===== src/rtl/mem_pkg.sv =====
// rtl/mem_pkg.sv - shared constants, types and alignment check for the memory stage
package mem_pkg;

    localparam logic [2:0] F3_B  = 3'd0;
    localparam logic [2:0] F3_H  = 3'd1;
    localparam logic [2:0] F3_W  = 3'd2;
    localparam logic [2:0] F3_BU = 3'd4;
    localparam logic [2:0] F3_HU = 3'd5;

    typedef enum logic {
        IDLE,
        ACCESS
    } state_t;

    typedef struct packed {
        logic [31:0] jal_selected;
        logic [31:0] read_data2;
        logic [4:0]  rd;
        logic [2:0]  func3;
        logic        write_enable;
        logic        data_mem_select;
        logic        mem_write;
        logic        mem_read;
    } ex_mem_t;

    // Shared by the lane aligner and the FSM look-ahead on the EX inputs.
    function automatic logic access_bad(input logic [1:0] off, input logic [2:0] func3,
                                        input logic mem_read, input logic mem_write);
        logic bad;
        bad = 1'b0;
        if (mem_read && (func3 == 3'd3 || func3 == 3'd6 || func3 == 3'd7))
            bad = 1'b1;
        if (mem_write && func3 > F3_W)
            bad = 1'b1;
        if (func3[1:0] == 2'd1 && off[0])
            bad = 1'b1;
        if (func3[1:0] == 2'd2 && off != 2'd0)
            bad = 1'b1;
        return (mem_read | mem_write) & bad;
    endfunction

endpackage


===== src/rtl/mem_lane_align.sv =====
// rtl/mem_lane_align.sv - byte lanes, store replication, load extraction and misalignment
module mem_lane_align
    import mem_pkg::*;
(
    input  logic [31:0] addr,
    input  logic [2:0]  func3,
    input  logic [31:0] store_data,
    input  logic [31:0] rdata,
    input  logic        mem_read,
    input  logic        mem_write,
    output logic [3:0]  byte_en,
    output logic [31:0] wdata,
    output logic [31:0] load_data,
    output logic        misaligned
);

    logic [1:0]  off;
    logic [31:0] shifted;

    assign off        = addr[1:0];
    assign shifted    = rdata >> {off, 3'b000};
    assign misaligned = access_bad(off, func3, mem_read, mem_write);

    always_comb begin
        byte_en = 4'b1111;
        wdata   = store_data;
        case (func3[1:0])
            2'd0: begin
                byte_en = 4'b0001 << off;
                wdata   = {4{store_data[7:0]}};
            end
            2'd1: begin
                byte_en = 4'b0011 << off;
                wdata   = {2{store_data[15:0]}};
            end
            default: begin
                byte_en = 4'b1111;
                wdata   = store_data;
            end
        endcase
        if (!mem_write)
            wdata = 32'd0;
    end

    always_comb begin
        load_data = shifted;
        case (func3)
            F3_B:    load_data = {{24{shifted[7]}}, shifted[7:0]};
            F3_H:    load_data = {{16{shifted[15]}}, shifted[15:0]};
            F3_BU:   load_data = {24'd0, shifted[7:0]};
            F3_HU:   load_data = {16'd0, shifted[15:0]};
            default: load_data = shifted;
        endcase
    end

endmodule


===== src/rtl/mem_stage.sv =====
// rtl/mem_stage.sv - RV32IM memory stage: EX/MEM register, dmem handshake FSM, MEM/WB register
module mem_stage
    import mem_pkg::*;
#(
    parameter int TIMEOUT_CYCLES = 16,
    parameter int CNT_W          = 5
) (
    input  logic        CLK,
    input  logic        RST,
    input  logic [31:0] EX_JAL_SELECTED,
    input  logic [31:0] EX_READ_DATA2,
    input  logic [4:0]  EX_RD,
    input  logic [2:0]  EX_FUNC3,
    input  logic        EX_WRITE_ENABLE,
    input  logic        EX_DATA_MEM_SELECT,
    input  logic        EX_MEM_WRITE,
    input  logic        EX_MEM_READ,
    input  logic [31:0] DMEM_RDATA,
    input  logic        DMEM_READY,
    output logic        DMEM_REQ,
    output logic        DMEM_WE,
    output logic [31:0] DMEM_ADDR,
    output logic [31:0] DMEM_WDATA,
    output logic [3:0]  DMEM_BYTE_EN,
    output logic        MEM_STALL,
    output logic [31:0] MEM_RESULT,
    output logic [4:0]  MEM_RD,
    output logic        MEM_WRITE_ENABLE,
    output logic        MEM_FAULT
);

    ex_mem_t        r;
    ex_mem_t        ex_in;
    state_t         state;
    state_t         next_state;
    logic [CNT_W-1:0] cnt;
    logic           in_access;
    logic           last_cycle;
    logic           timeout;
    logic           ex_go;
    logic           misaligned;
    logic           fault;
    logic [31:0]    load_data;

    always_comb begin
        ex_in                 = '0;
        ex_in.jal_selected    = EX_JAL_SELECTED;
        ex_in.read_data2      = EX_READ_DATA2;
        ex_in.rd              = EX_RD;
        ex_in.func3           = EX_FUNC3;
        ex_in.write_enable    = EX_WRITE_ENABLE;
        ex_in.data_mem_select = EX_DATA_MEM_SELECT;
        ex_in.mem_write       = EX_MEM_WRITE;
        ex_in.mem_read        = EX_MEM_READ;
    end

    mem_lane_align u_align (
        .addr       (r.jal_selected),
        .func3      (r.func3),
        .store_data (r.read_data2),
        .rdata      (DMEM_RDATA),
        .mem_read   (r.mem_read),
        .mem_write  (r.mem_write),
        .byte_en    (DMEM_BYTE_EN),
        .wdata      (DMEM_WDATA),
        .load_data  (load_data),
        .misaligned (misaligned)
    );

    assign in_access  = (state == ACCESS);
    assign last_cycle = (cnt == CNT_W'(TIMEOUT_CYCLES - 1));
    assign MEM_STALL  = in_access & ~DMEM_READY & ~last_cycle;
    assign timeout    = in_access & ~DMEM_READY & last_cycle;
    assign fault      = misaligned | timeout;
    // ACCESS is entered as R captures an aligned mem op, so the request goes out in R's first cycle.
    assign ex_go      = (EX_MEM_READ | EX_MEM_WRITE)
                      & ~access_bad(EX_JAL_SELECTED[1:0], EX_FUNC3, EX_MEM_READ, EX_MEM_WRITE);

    assign DMEM_REQ  = in_access;
    assign DMEM_WE   = in_access & r.mem_write;
    assign DMEM_ADDR = {r.jal_selected[31:2], 2'b00};

    always_comb begin
        next_state = state;
        if (!MEM_STALL)
            next_state = ex_go ? ACCESS : IDLE;
    end

    always_ff @(posedge CLK) begin
        if (!RST) begin
            state <= IDLE;
            cnt   <= '0;
            r     <= '0;
        end else begin
            state <= next_state;
            cnt   <= MEM_STALL ? cnt + 1'b1 : '0;
            if (!MEM_STALL)
                r <= ex_in;
        end
    end

    always_ff @(posedge CLK) begin
        if (!RST) begin
            MEM_RESULT       <= '0;
            MEM_RD           <= '0;
            MEM_WRITE_ENABLE <= 1'b0;
            MEM_FAULT        <= 1'b0;
        end else if (!MEM_STALL) begin
            MEM_RESULT       <= r.data_mem_select ? load_data : r.jal_selected;
            MEM_RD           <= r.rd;
            MEM_WRITE_ENABLE <= r.write_enable & (r.rd != 5'd0) & ~fault;
            MEM_FAULT        <= fault;
        end
    end

endmodule

===== config.mk =====
export PLATFORM = asap7
export DESIGN_NAME = mem_stage
export DESIGN_NICKNAME = d
export VERILOG_FILES = /design/src/rtl/mem_pkg.sv /design/src/rtl/mem_lane_align.sv /design/src/rtl/mem_stage.sv
export SDC_FILE = /design/constraint.sdc
export NUM_CORES = 1
export LEC_CHECK = 0
export ABC_AREA = 1
export BUFFER_PORTS_ARGS = -buffer_cell BUFx2_ASAP7_75t_R
export CAP_MARGIN = 30
export CORE_ASPECT_RATIO = 1.5
export CORE_MARGIN = 1.5
export CORE_UTILIZATION = 55
export CORNER = TC
export CTS_CLUSTER_SIZE = 30
export DETAILED_ROUTE_END_ITERATION = 8
export GPL_ROUTABILITY_DRIVEN = 0
export PLACE_DENSITY_LB_ADDON = 0.3
export SYNTH_ARGS = -nofsm -noshare
export SYNTH_HDL_FRONTEND = slang
export SYNTH_HIERARCHICAL = 1
export SYNTH_MINIMUM_KEEP_SIZE = 0
export SYNTH_SLANG_ARGS = --single-unit

===== constraint.sdc =====
# times in ps, capacitances in fF
create_clock -name CLK -period 405 [get_ports CLK]
set_clock_uncertainty 15 [all_clocks]
set_input_delay 40.5 -clock CLK [delete_from_list [all_inputs] [get_ports CLK]]
set_output_delay 40.5 -clock CLK [all_outputs]
set_load 2 [all_outputs]

# Yosys cells after proc, flatten, opt, wreduce, memory -nomap -nowiden
# Index checks and enable logic that the tools add are counted.
[totals]
in_bits = 111
reg_bits = 121
out_inout_bits = 110
elab_cells = 82
[op_classes]
shift = 3
n_reduce_logical = 18
n_lt_le_gt_ge = 2
addsub = 1
n_mux = 14
n_eq_ne = 14
n_bitwise = 16
[ops]
columns = ["operator", "n"]
rows = [
  ["32-bit case mux with 4 select lines", 1],
  ["32-bit two-way mux", 2],
  ["32-bit case mux with 2 select lines", 1],
  ["32-bit by 5-bit >> shifter with 32-bit output", 1],
  ["3-bit equality test (second input constant)", 6],
  ["1-bit AND", 9],
  ["1-bit two-way mux", 9],
  ["1-bit logical AND", 8],
  ["4-bit case mux with 2 select lines", 1],
  ["3-bit by 2-bit equality test with 1-bit output (second input constant)", 2],
  ["3-bit by 2-bit greater-than comparator with 1-bit output (second input constant)", 2],
  ["5-bit by 1-bit adder with 5-bit output (second input constant)", 1],
  ["5-bit by 4-bit equality test with 1-bit output (second input constant)", 1],
  ["5-bit nonzero test", 1],
  ["2-bit by 1-bit equality test with 1-bit output (second input constant)", 2],
  ["2-bit equality test (second input constant)", 2],
  ["1-bit logical OR", 4],
  ["1-bit NOT", 4],
  ["2-bit nonzero test", 2],
  ["1-bit by 2-bit << shifter with 4-bit output (first input constant)", 1],
  ["2-bit by 2-bit << shifter with 4-bit output (first input constant)", 1],
  ["3-bit by 1-bit equality test with 1-bit output (second input constant)", 1],
  ["3-bit logical NOT", 1],
  ["1-bit bitwise OR", 3],
  ["2 further kinds", 2],
]

# Depth between registers and ports, before layout
# Gate-level depths: netlist of the first run.
[depth]
word_depth = 12
ltp_mapped = 12
depth_no_buf = 10

# Hierarchy
# The synthesis of the first run kept the hierarchy.
[modules_own_cells]
columns = ["module", "cells_per_inst", "instances", "seq_area_each_um2", "area_per_inst_um2"]
rows = [
  ["mem_stage", 754, 1, 35.284, 89.580],
  ["mem_lane_align", 263, 1, 0.000, 27.279],
]

# Least setup slack after synthesis of the first run
# Ideal clock, no wire load.
[synth_path]
path_type = "reg-to-reg"
start = "register r[44] (netlist bit)"
end = "register MEM_RESULT[15]"
path_buffers = 1
path_stages_with_launch = 12
period_less_slack_ps = 313.1
arrival_time_ps = 291.8
required_ps = 383.8
setup_ps = 6.2
slack_ps = 91.9
cell_sequence = "DFFHQNx1 -> INVx1 -> INVx2 -> NAND2x1 -> AOI21x1 -> OAI21x1 -> BUFx12f -> NAND3x2 -> NAND2x1 -> OA21x2 -> AND2x2 -> NOR2x1"
[synth_between]
elab_chain_cells = 3
[synth_rtl]
columns = ["element", "line_no", "source"]
rows = [
  ["start, declared", "mem_stage.sv:32", "ex_mem_t r;"],
  ["start signal, assigned", "mem_stage.sv:98", "r <= ex_in;"],
  ["32-bit by 5-bit >> shifter with 32-bit output", "mem_lane_align.sv:21", "assign shifted = rdata >> {off, 3'b000};"],
  ["32-bit case mux with 4 select lines", "mem_lane_align.sv:47", "case (func3)"],
  ["named net load_data[15]", "mem_stage.sv:43", "logic [31:0] load_data;"],
  ["32-bit two-way mux", "mem_stage.sv:109", "MEM_RESULT <= r.data_mem_select ? load_data : r.jal_selected;"],
  ["end signal, assigned", "mem_stage.sv:109", ""],
  ["end, declared", "mem_stage.sv:26", "output logic [31:0] MEM_RESULT,"],
]
# The timed path passes the listed nets, and every way through them passes these cells.
# A chain may end at the register's enable or synchronous reset.

# Final worst setup path of the first run
[layout_path]
start = "register cnt[0]"
end = "register MEM_RESULT[1]"
[layout_between]
elab_chain_cells = 3
[layout_rtl]
columns = ["element", "line_no", "source"]
rows = [
  ["start, declared", "mem_stage.sv:36", "logic [CNT_W-1:0] cnt;"],
  ["start signal, assigned", "mem_stage.sv:96", "cnt <= MEM_STALL ? cnt + 1'b1 : '0;"],
  ["5-bit by 4-bit equality test with 1-bit output", "mem_stage.sv:71", "assign last_cycle = (cnt == CNT_W'(TIMEOUT_CYCLES - 1));"],
  ["1-bit NOT", "mem_stage.sv:72", "assign MEM_STALL = in_access & ~DMEM_READY & ~last_cycle;"],
  ["1-bit AND", "mem_stage.sv:72", ""],
]
# Every way passes these cells.

==> reports/results.txt, run 1 <==
First-pass GRT wire length = 4.61 mm
Clock group share of total power = 35.2%
Worst rel slew slack = -41.2%
R2r setup slk = -53 ps
Internal power = 0.000795 W
Core Util, Final = 74.1%
CP required = 458 ps
Gr usage total = 11.6%
Yosys top cell by area = DFFHQNx1
Clock Tree Buf Depth = 2
Post-CTS Setup Bufs = 0
Avg Vias per Cell = 6.14
Tmin final = 458 ps
Worst-case reg-to-reg path depth = 6
R2R Path End = MEM_RESULT[1]
Distinct cells, synth = 29
Critical path class = reg -> reg
Final Hold Vio Count = 0
Port Buffers = 218
Die Ht = 20.9 microns
Largest cells by area after synthesis = DFFHQNx1, NOR2x1, OAI21x1
Setup violators final = 43
Pin count of the biggest net entering global routing = 152
Main synth FF type = DFFHQNx1
CORE AREA = 208 sq um
Cts bufs inserted = 17
Psw = 0.000335 W
RSZ-0062 raised after global routing = no
Via count of the first global-routing pass = 9450
Die Span X = 14.9 microns
Failing checks = slew limit, setup timing
Initial Utilization = 56.0%
GR Overflow Total = 0
LEAKAGE = 131 nW
Fraction of layout cells with a size suffix above 1 = 48.2%
Avg Cell Area, Syn = 0.115 sq um
Status = complete, but fails checks
Power Density = 7320 nW/um^2
CP endpoint = MEM_RESULT[1]
Cells after synthesis = 1017
Die Area = 311 sq um
Largest fanout on the critical path = 151
Fill count = 950
Worst Hold Class = in -> reg
Fraction of registers with async set/reset = 0%
Fin crit share = 113%
CTS tree = done
Detailed Routing Iterations Pass 1 = 4
Drt wl/cell = 1.88 microns
Comb pwr share = 29.9%
Crit path launch = cnt[0]
Setup WS post-layout = -53.0 ps
Row count = 65
Diodes inserted = 0
H-tree levels = 4
Post-route ant nets = 0
Final hold slack = 4.54 ps
Worst vdd ir = 2990 uV
Max-cap violations = 0
# IOs = 221
R2r startpoint = cnt[0]
Fmax = 2180 MHz
Max Slew Vio Count = 62
Post-Syn Area = 117 sq um
Share of power burned in registers = 34.9%
Post-synthesis sequential area ratio = 30.2%
Critical path launch point type = flip-flop
Worst-skew pair later-pin latency = 85 ps
Post-synthesis register bit count = 121
Place WS = 52.4 ps
DRC = 0
Final nets = 1537
Switching Share = 29.6%
Starting DRC count in detailed routing = 171
Yosys top cell area share = 30.2%
CTS sink count = 121
Synthesis Warnings = 33
Final wirelength = 2.95 mm
Critical Path AT = 511 ps
Root Driver = BUFx4
Worst slew pin tran = 452 ps
Syn-to-layout area delta = 32.2%
Via count = 9614
Clock Pin Slew Worst Setup and Hold Paths = 15 ps
Post-DP HPWL = 1.97 mm
CP Capture Type = flip-flop
[Yosys cell counts (all sizes together), types with 10 or more instances]
cell / instances
NOR2: 201
INV: 148
OAI21: 133
DFFHQN: 121
BUF: 101
NAND2: 79
AND2: 69
OA21: 55
AOI21: 30
NAND3: 20
AO21: 15
AND3: 13
OR3: 10
[power by group through the flow]
stage | logic (W) | registers, W | clock network (W)
finish | 0.000338 | 0.000394 | 0.000398
global route | 0.000353 | 0.000395 | 0.000413
CTS | 0.000334 | 0.000394 | 0.000400
detailed placement | 0.000290 | 0.000404 | 0
global placement | 0.000288 | 0.000404 | 0
floorplan | 0.000236 | 0.000402 | 0
[metrics by stage]
step	TNS (ps)	total power (W)	instance area (sq um)	cells
after floorplan	0	0.000638	117	1018
after global placement	0	0.000692	131	1289
after detailed placement	0	0.000694	131	1289
after CTS	0	0.00113	154	1565
after global routing	0	0.00116	155	1567
final	-931	0.00113	155	1567
[logic make-up (layout without fill, tap and decap cells)]
| group | after synthesis | count (layout) | share of synthesized area, % |
|---|---|---|---|
| AND/OR/NAND/NOR | 395 | 395 | 32.7 |
| buffers and inverters | 249 | 668 | 12.8 |
| AO/OA/AOI/OAI | 248 | 248 | 23.9 |
| flip-flops | 121 | 121 | 30.2 |
| XOR/XNOR | 3 | 3 | 0.412 |
| other | 1 | 2 | 0.0374 |
[placed cells by master (no fill, tap or decap)]
cell type	Yosys	routed
AOI21x1	30	30
INVx2	5	5
INVx5	0	1
AND4x1	1	1
OA211x2	7	7
DFFHQNx1	121	121
AO21x1	15	15
BUFx3	3	17
AND2x2	69	69
XOR2x2	1	1
NAND3x2	10	10
AOI22x1	1	1
NAND2x2	3	3
OA21x2	55	55
OA22x2	7	7
NAND3x1	10	10
BUFx24	0	2
NOR2x1	190	190
INVx1	143	142
TIELOx1	1	2
BUFx5	0	1
BUFx10	0	21
XNOR2x2	2	2
BUFx2	88	466
INVx3	0	4
BUFx4	0	1
BUFx4f	2	4
BUFx6f	5	4
OR3x1	10	10
AND3x1	13	13
OAI21x1	133	133
NOR2x2	11	11
NAND2x1	76	76
OR2x2	2	2
[area by class of cell]
type	count	area (sq um)	area share (%)
repair buffers	490	36.9	23.9
multi-input cells	646	66.6	43.1
tie cells	2	0.0875	0.0566
flip-flops and latches	121	35.3	22.8
clock buffers	26	4.96	3.21
well taps	130	3.79	2.45
inverters	148	6.60	4.27
clock inverters	4	0.292	0.189
[sequential cells by signal (all words and copies together) (netlist names)]
| name | flops |
|---|---|
| DMEM_REQ | 1 |
| MEM_WRITE_ENABLE | 1 |
| cnt | 5 |
| DMEM_ADDR | 30 |
| MEM_FAULT | 1 |
| MEM_RESULT | 32 |
| MEM_RD | 5 |
| r | 46 |
[worst min-delay path by stage]
stage / startpoint / to / slack (ps) / cells past startpoint
after detailed placement: MEM_WRITE_ENABLE / MEM_WRITE_ENABLE / 38 / 1
after global routing: EX_JAL_SELECTED[0] / r[44] / 0.4 / 5
after CTS: EX_JAL_SELECTED[1] / r[45] / 0.7 / 5
after global placement: MEM_WRITE_ENABLE / MEM_WRITE_ENABLE / 37 / 1
after floorplan: EX_READ_DATA2[3] / r[15] / 32 / 2
final: EX_JAL_SELECTED[0] / r[44] / 5 / 5
[worst max-delay path: stages (launching register included)]
cell,delay [ps]
DFFHQNx1,69
NOR2x2,25
NAND2x1,22
OAI21x1,26
BUFx24,49
AND2x2,82
NOR2x1,14
[what timing repair did]
action,CTS,global route
endpoints found under the setup margin,0,1
resized for setup,0,1
hold endpoints to repair,94,2
hold buffers,246,2
[routing by layer]
layer  wire length (microns)  track usage [%]  vias up
M4                       266             4.68      141
M6                         0                0        0
M1                         -                -     3925
M5                       144             3.96        0
M3                      1590             26.4      538
M7                         0                0        -
M2                       952             20.7     5010
(Power assumes the default switching activity.)
==> run 2, diff against run 1 <==
==> constraint.sdc (replaced) <==
# times in ps, capacitances in fF
create_clock -name CLK -period 445 [get_ports CLK]
set_clock_uncertainty 15 [all_clocks]
set_input_delay 44.5 -clock CLK [delete_from_list [all_inputs] [get_ports CLK]]
set_output_delay 44.5 -clock CLK [all_outputs]
set_load 2 [all_outputs]
==> reports/results.txt, run 2 (synthesis gave the netlist of run 1 again) <==
Status = finished clean
Critical Path AT = 355 ps
Largest fanout on the critical path = 30
Avg Vias per Cell = 6.19
Reg area = 35.3 sq um
Worst-case reg-to-reg path depth = 11
Min-delay src = EX_JAL_SELECTED[24]
Setup violators final = 0
WHS Path Cells = 5
Power Density = 6810 nW/um^2
CTS sink count = 121
Critical path class = reg -> out
RSZ-0062 raised after global routing = no
Total power = 0.00102 W
Post-CTS Setup Bufs = 0
Fill count = 1030
Worst-skew pair later-pin latency = 84 ps
Area of the multi-input gates = 66.6 sq um
Root Driver = BUFx4
R2r startpoint = r[44]
Final wirelength = 2.87 mm
Tmin final = 415 ps
Cell area after layout = 150 sq um
H-tree levels = 4
M3 Usage GRT = 25.6%
Clock Pin Slew Worst Setup and Hold Paths = 14 ps
R2r setup slk = 44 ps
Final Hold Vio Count = 0
DRC = 0
CTS tree = done
Fmax = 2410 MHz
# resized after CTS = 0
Gr usage total = 11.1%
Hold_buf cts = 183
Via count of the first global-routing pass = 8995
Worst Hold End = DMEM_ADDR[24]
Critical path launch point type = flip-flop
Pin count of the biggest net entering global routing = 152
Max reg flops = 46
R2R Path End = MEM_RESULT[10]
Grt M4 use = 4.14%
# IOs = 221
Setup_tns = 0 ps
Max-cap violations = 0
GR Overflow Total = 0
Drt wl/cell = 1.90 microns
Port Buffers = 218
Row count = 65
Detailed Routing Iterations Pass 1 = 4
Top reg by flops = r
Commonest non-fill, non-tap cell in the layout = BUFx2
CP required = 386 ps
Starting DRC count in detailed routing = 201
Fraction of layout cells with a size suffix above 1 = 46.2%
Diodes inserted = 0
Most frequent cells in the layout = BUFx2, NOR2x1, INVx1
Die Area = 311 sq um
Syn-to-layout area delta = 28.6%
Worst Hold Class = in -> reg
LEAKAGE = 126 nW
Max Slew Vio Count = 0
Final hold slack = 2.64 ps
Worst vdd ir = 2920 uV
Post-route ant nets = 0
Die Ht = 20.9 microns
First-pass GRT wire length = 4.43 mm
Cell Area, Placed = 131 sq um
Via count = 9354
Routing usage on M2 = 20.2%
Worst rel slew slack = 21.8%
Final nets = 1480
Post-DP HPWL = 1.98 mm
Initial Utilization = 56.0%
Worst slew pin tran = 250 ps
CORE AREA = 208 sq um
Die Span X = 14.9 microns
CP Capture Type = output port
Cts bufs inserted = 17
Clock Tree Buf Depth = 2
Fin crit share = 93.2%
GRT busiest layer = M3
## run 2: cell types whose count changed in the layout (fill, tap and decap cells not counted)
cell / before / now
INVx4: 0 / 1
BUFx4f: 4 / 3
BUFx2: 466 / 418
BUFx3: 17 / 14
BUFx6f: 4 / 2
INVx3: 4 / 2
## run 2: final cells by class
class	instances	area share (%)
Multi-Input combinational cell	646	44.3
Sequential cell	121	23.5
Timing Repair Buffer	433	21.7
Inverter	148	4.39
Clock buffer	29	3.42
Tap cell	130	2.52
Clock inverter	3	0.165
Tie cell	2	0.0582
## run 2: worst max-delay path by stage
stage,from,to,cells after the start
3_3_place_gp,r[44],MEM_RESULT[8],11
6_report,r[44],DMEM_BYTE_EN[2],6
5_1_grt,r[44],DMEM_BYTE_EN[2],6
4_1_cts,r[44],DMEM_BYTE_EN[2],6
2_1_floorplan,r[44],MEM_RESULT[15],11
3_5_place_dp,r[44],MEM_RESULT[11],11
## run 2: power by group
part           internal, W  switching [W]
combinational     0.000138       0.000159
clock             0.000233       0.000135
sequential        0.000349     0.00000935
## run 2: through the flow
stage	util (%)	instances	setup slack [ps]
2_1_floorplan	-	1018	132
3_3_place_gp	62.6	1284	62.9
3_5_place_dp	62.6	1284	54.8
4_1_cts	71.6	1499	28.8
5_1_grt	72.1	1512	13.5
6_report	72.1	1512	30.2
## run 2: worst max-delay path: stages (launching register included)
cell and delay, ps:
DFFHQNx1 52, INVx1 56, INVx2 32, BUFx3 48, AO21x1 32, AO21x1 22, BUFx2 24
## run 2: metal layers
metal	wire, microns	up-vias
M7	0	-
M5	133	0
M4	221	137
M6	0	0
M1	-	3812
M3	1560	474
M2	957	4931
==> run 3, diff against run 2 <==
--- a/config.mk
+++ b/config.mk
@@ -9,9 +9,10 @@
 export BUFFER_PORTS_ARGS = -buffer_cell BUFx2_ASAP7_75t_R
 export CAP_MARGIN = 30
 export CORE_ASPECT_RATIO = 1.5
-export CORE_MARGIN = 1.5
+export CORE_MARGIN = 2
 export CORE_UTILIZATION = 55
 export CORNER = TC
+export CTS_BUF_LIST = BUFx8_ASAP7_75t_R BUFx16f_ASAP7_75t_R
 export CTS_CLUSTER_SIZE = 30
 export DETAILED_ROUTE_END_ITERATION = 8
 export GPL_ROUTABILITY_DRIVEN = 0
==> reports/results.txt, run 3 (synthesis gave the netlist of run 1 again) <==
Status = finished clean
Critical path class = reg -> out
R2r startpoint = r[44]
Clock Pin Slew Worst Setup and Hold Paths = 12 ps
R2R Path End = MEM_RESULT[28]
Cts bufs inserted = 17
WHS Path Cells = 5
Fraction of layout cells with a size suffix above 1 = 44.4%
Critical Path AT = 345 ps
Worst-case reg-to-reg path depth = 10
H-tree levels = 4
R2r setup slk = 46 ps
Cell area after layout = 149 sq um
RSZ-0062 raised after global routing = no
Worst vdd ir = 3430 uV
Via count of the first global-routing pass = 8866
DP Cell Count = 1284
DRC = 0
Clock Tree Buf Depth = 2
Row count = 65
Tmin final = 405 ps
Internal power = 0.000823 W
Psw = 0.000328 W
Most frequent cells in the layout = BUFx2, NOR2x1, INVx1
Starting DRC count in detailed routing = 228
Commonest non-fill, non-tap cell in the layout = BUFx2
First-pass GRT wire length = 4.56 mm
Switching Share = 28.5%
Initial Utilization = 56.3%
# IOs = 221
Post-Layout Cell Count = 1469
Via count = 9137
Min-delay src = EX_WRITE_ENABLE
Die Ht = 21.9 microns
Setup violators final = 0
Max reg flops = 46
Die Span X = 15.9 microns
GR Overflow Total = 0
Drt wl/cell = 2.00 microns
LEAKAGE = 126 nW
Fin crit share = 91.0%
Detailed Routing Iterations Pass 1 = 4
Final wirelength = 2.94 mm
Gr usage total = 10.4%
Post-route ant nets = 0
Top reg by flops = r
Cell Area, Placed = 130 sq um
Final Hold Vio Count = 0
Max Slew Vio Count = 0
Die Area = 347 sq um
Clock group share of total power = 43.8%
Port Buffers = 218
Power Density = 7710 nW/um^2
Root Driver = BUFx8
Syn-to-layout area delta = 27.7%
CTS sink count = 121
Setup WS post-layout = 40.1 ps
Share of power burned in registers = 31.3%
Worst-skew pair later-pin latency = 81 ps
CORE AREA = 208 sq um
Crit path launch = r[44]
Diodes inserted = 0
Worst rel slew slack = 13.7%
Max-cap violations = 0
Post-CTS Setup Bufs = 0
Fmax = 2470 MHz
Setup_tns = 0 ps
Pin count of the biggest net entering global routing = 87
Worst slew pin tran = 276 ps
Critical path launch point type = flip-flop
Final nets = 1438
CP Capture Type = output port
Place WS = 54.7 ps
Comb pwr share = 25.0%
CP required = 386 ps
Avg Vias per Cell = 6.22
Worst Hold Class = in -> reg
CTS tree = done
CP endpoint = DMEM_BYTE_EN[2]
Post-DP HPWL = 2.13 mm
Largest fanout on the critical path = 19
==> run 3: changes by cell type in the layout (fill, tap and decap cells not counted), sizes merged <==
cell  change
BUF      -48
INV       +5
==> run 3: final cells by class <==
class / instances / area [sq um]
Clock buffer: 23 / 7.09
Clock inverter: 8 / 0.525
Fill cell: 1020 / 58.3
Inverter: 148 / 6.59
Multi-Input combinational cell: 646 / 66.6
Sequential cell: 121 / 35.3
Tap cell: 130 / 3.79
Tie cell: 2 / 0.0875
Timing Repair Buffer: 391 / 29.3
==> run 3: worst max-delay path, cell delays in order (launching register included) <==
cell and delay, ps:
DFFHQNx1 52, INVx1 42, INVx2 49, BUFx3 44, AO21x1 28, AO21x1 22, BUFx2 23
==> run 3: worst min path at each step <==
stage,slack [ps],to
after global routing,5,r[12]
after CTS,0.9,DMEM_REQ
final,6,r[3]
after detailed placement,37,MEM_WRITE_ENABLE
after global placement,37,MEM_WRITE_ENABLE
after floorplan,35,MEM_WRITE_ENABLE
==> run 3: what timing repair did <==
item | in CTS | in global routing
hold buffers | 153 | 1
endpoints found under the hold margin | 78 | 1
resized for setup | 0 | 0
==> run 3: routing by layer <==
metal  vias up  wire length, microns  global-route usage (%)
M1        3728                     -                       -
M2        4745                   928                    18.3
M3         527                  1550                    22.9
M4         133                   318                    5.29
M5           2                   142                    3.63
M6           2                     0                       0
M7           -                     5                   0.145
==> run 3: power by group through the flow <==
stage | Combinational (W) | Sequential (W) | Clock (W)
after CTS | 0.000287 | 0.000360 | 0.000507
after floorplan | 0.000215 | 0.000366 | 0
after global routing | 0.000301 | 0.000360 | 0.000518
after detailed placement | 0.000263 | 0.000367 | 0
final | 0.000287 | 0.000360 | 0.000503
after global placement | 0.000261 | 0.000367 | 0
==> run 3: stage by stage <==
step                utilization [%]  power, W  hold WS, ps
floorplan                         -  0.000581         35.2
global placement               62.8  0.000629         36.5
detailed placement             62.8  0.000631         37.3
CTS                            71.9   0.00115        0.863
global route                   71.9   0.00118         5.23
finish                         71.9   0.00115         5.91
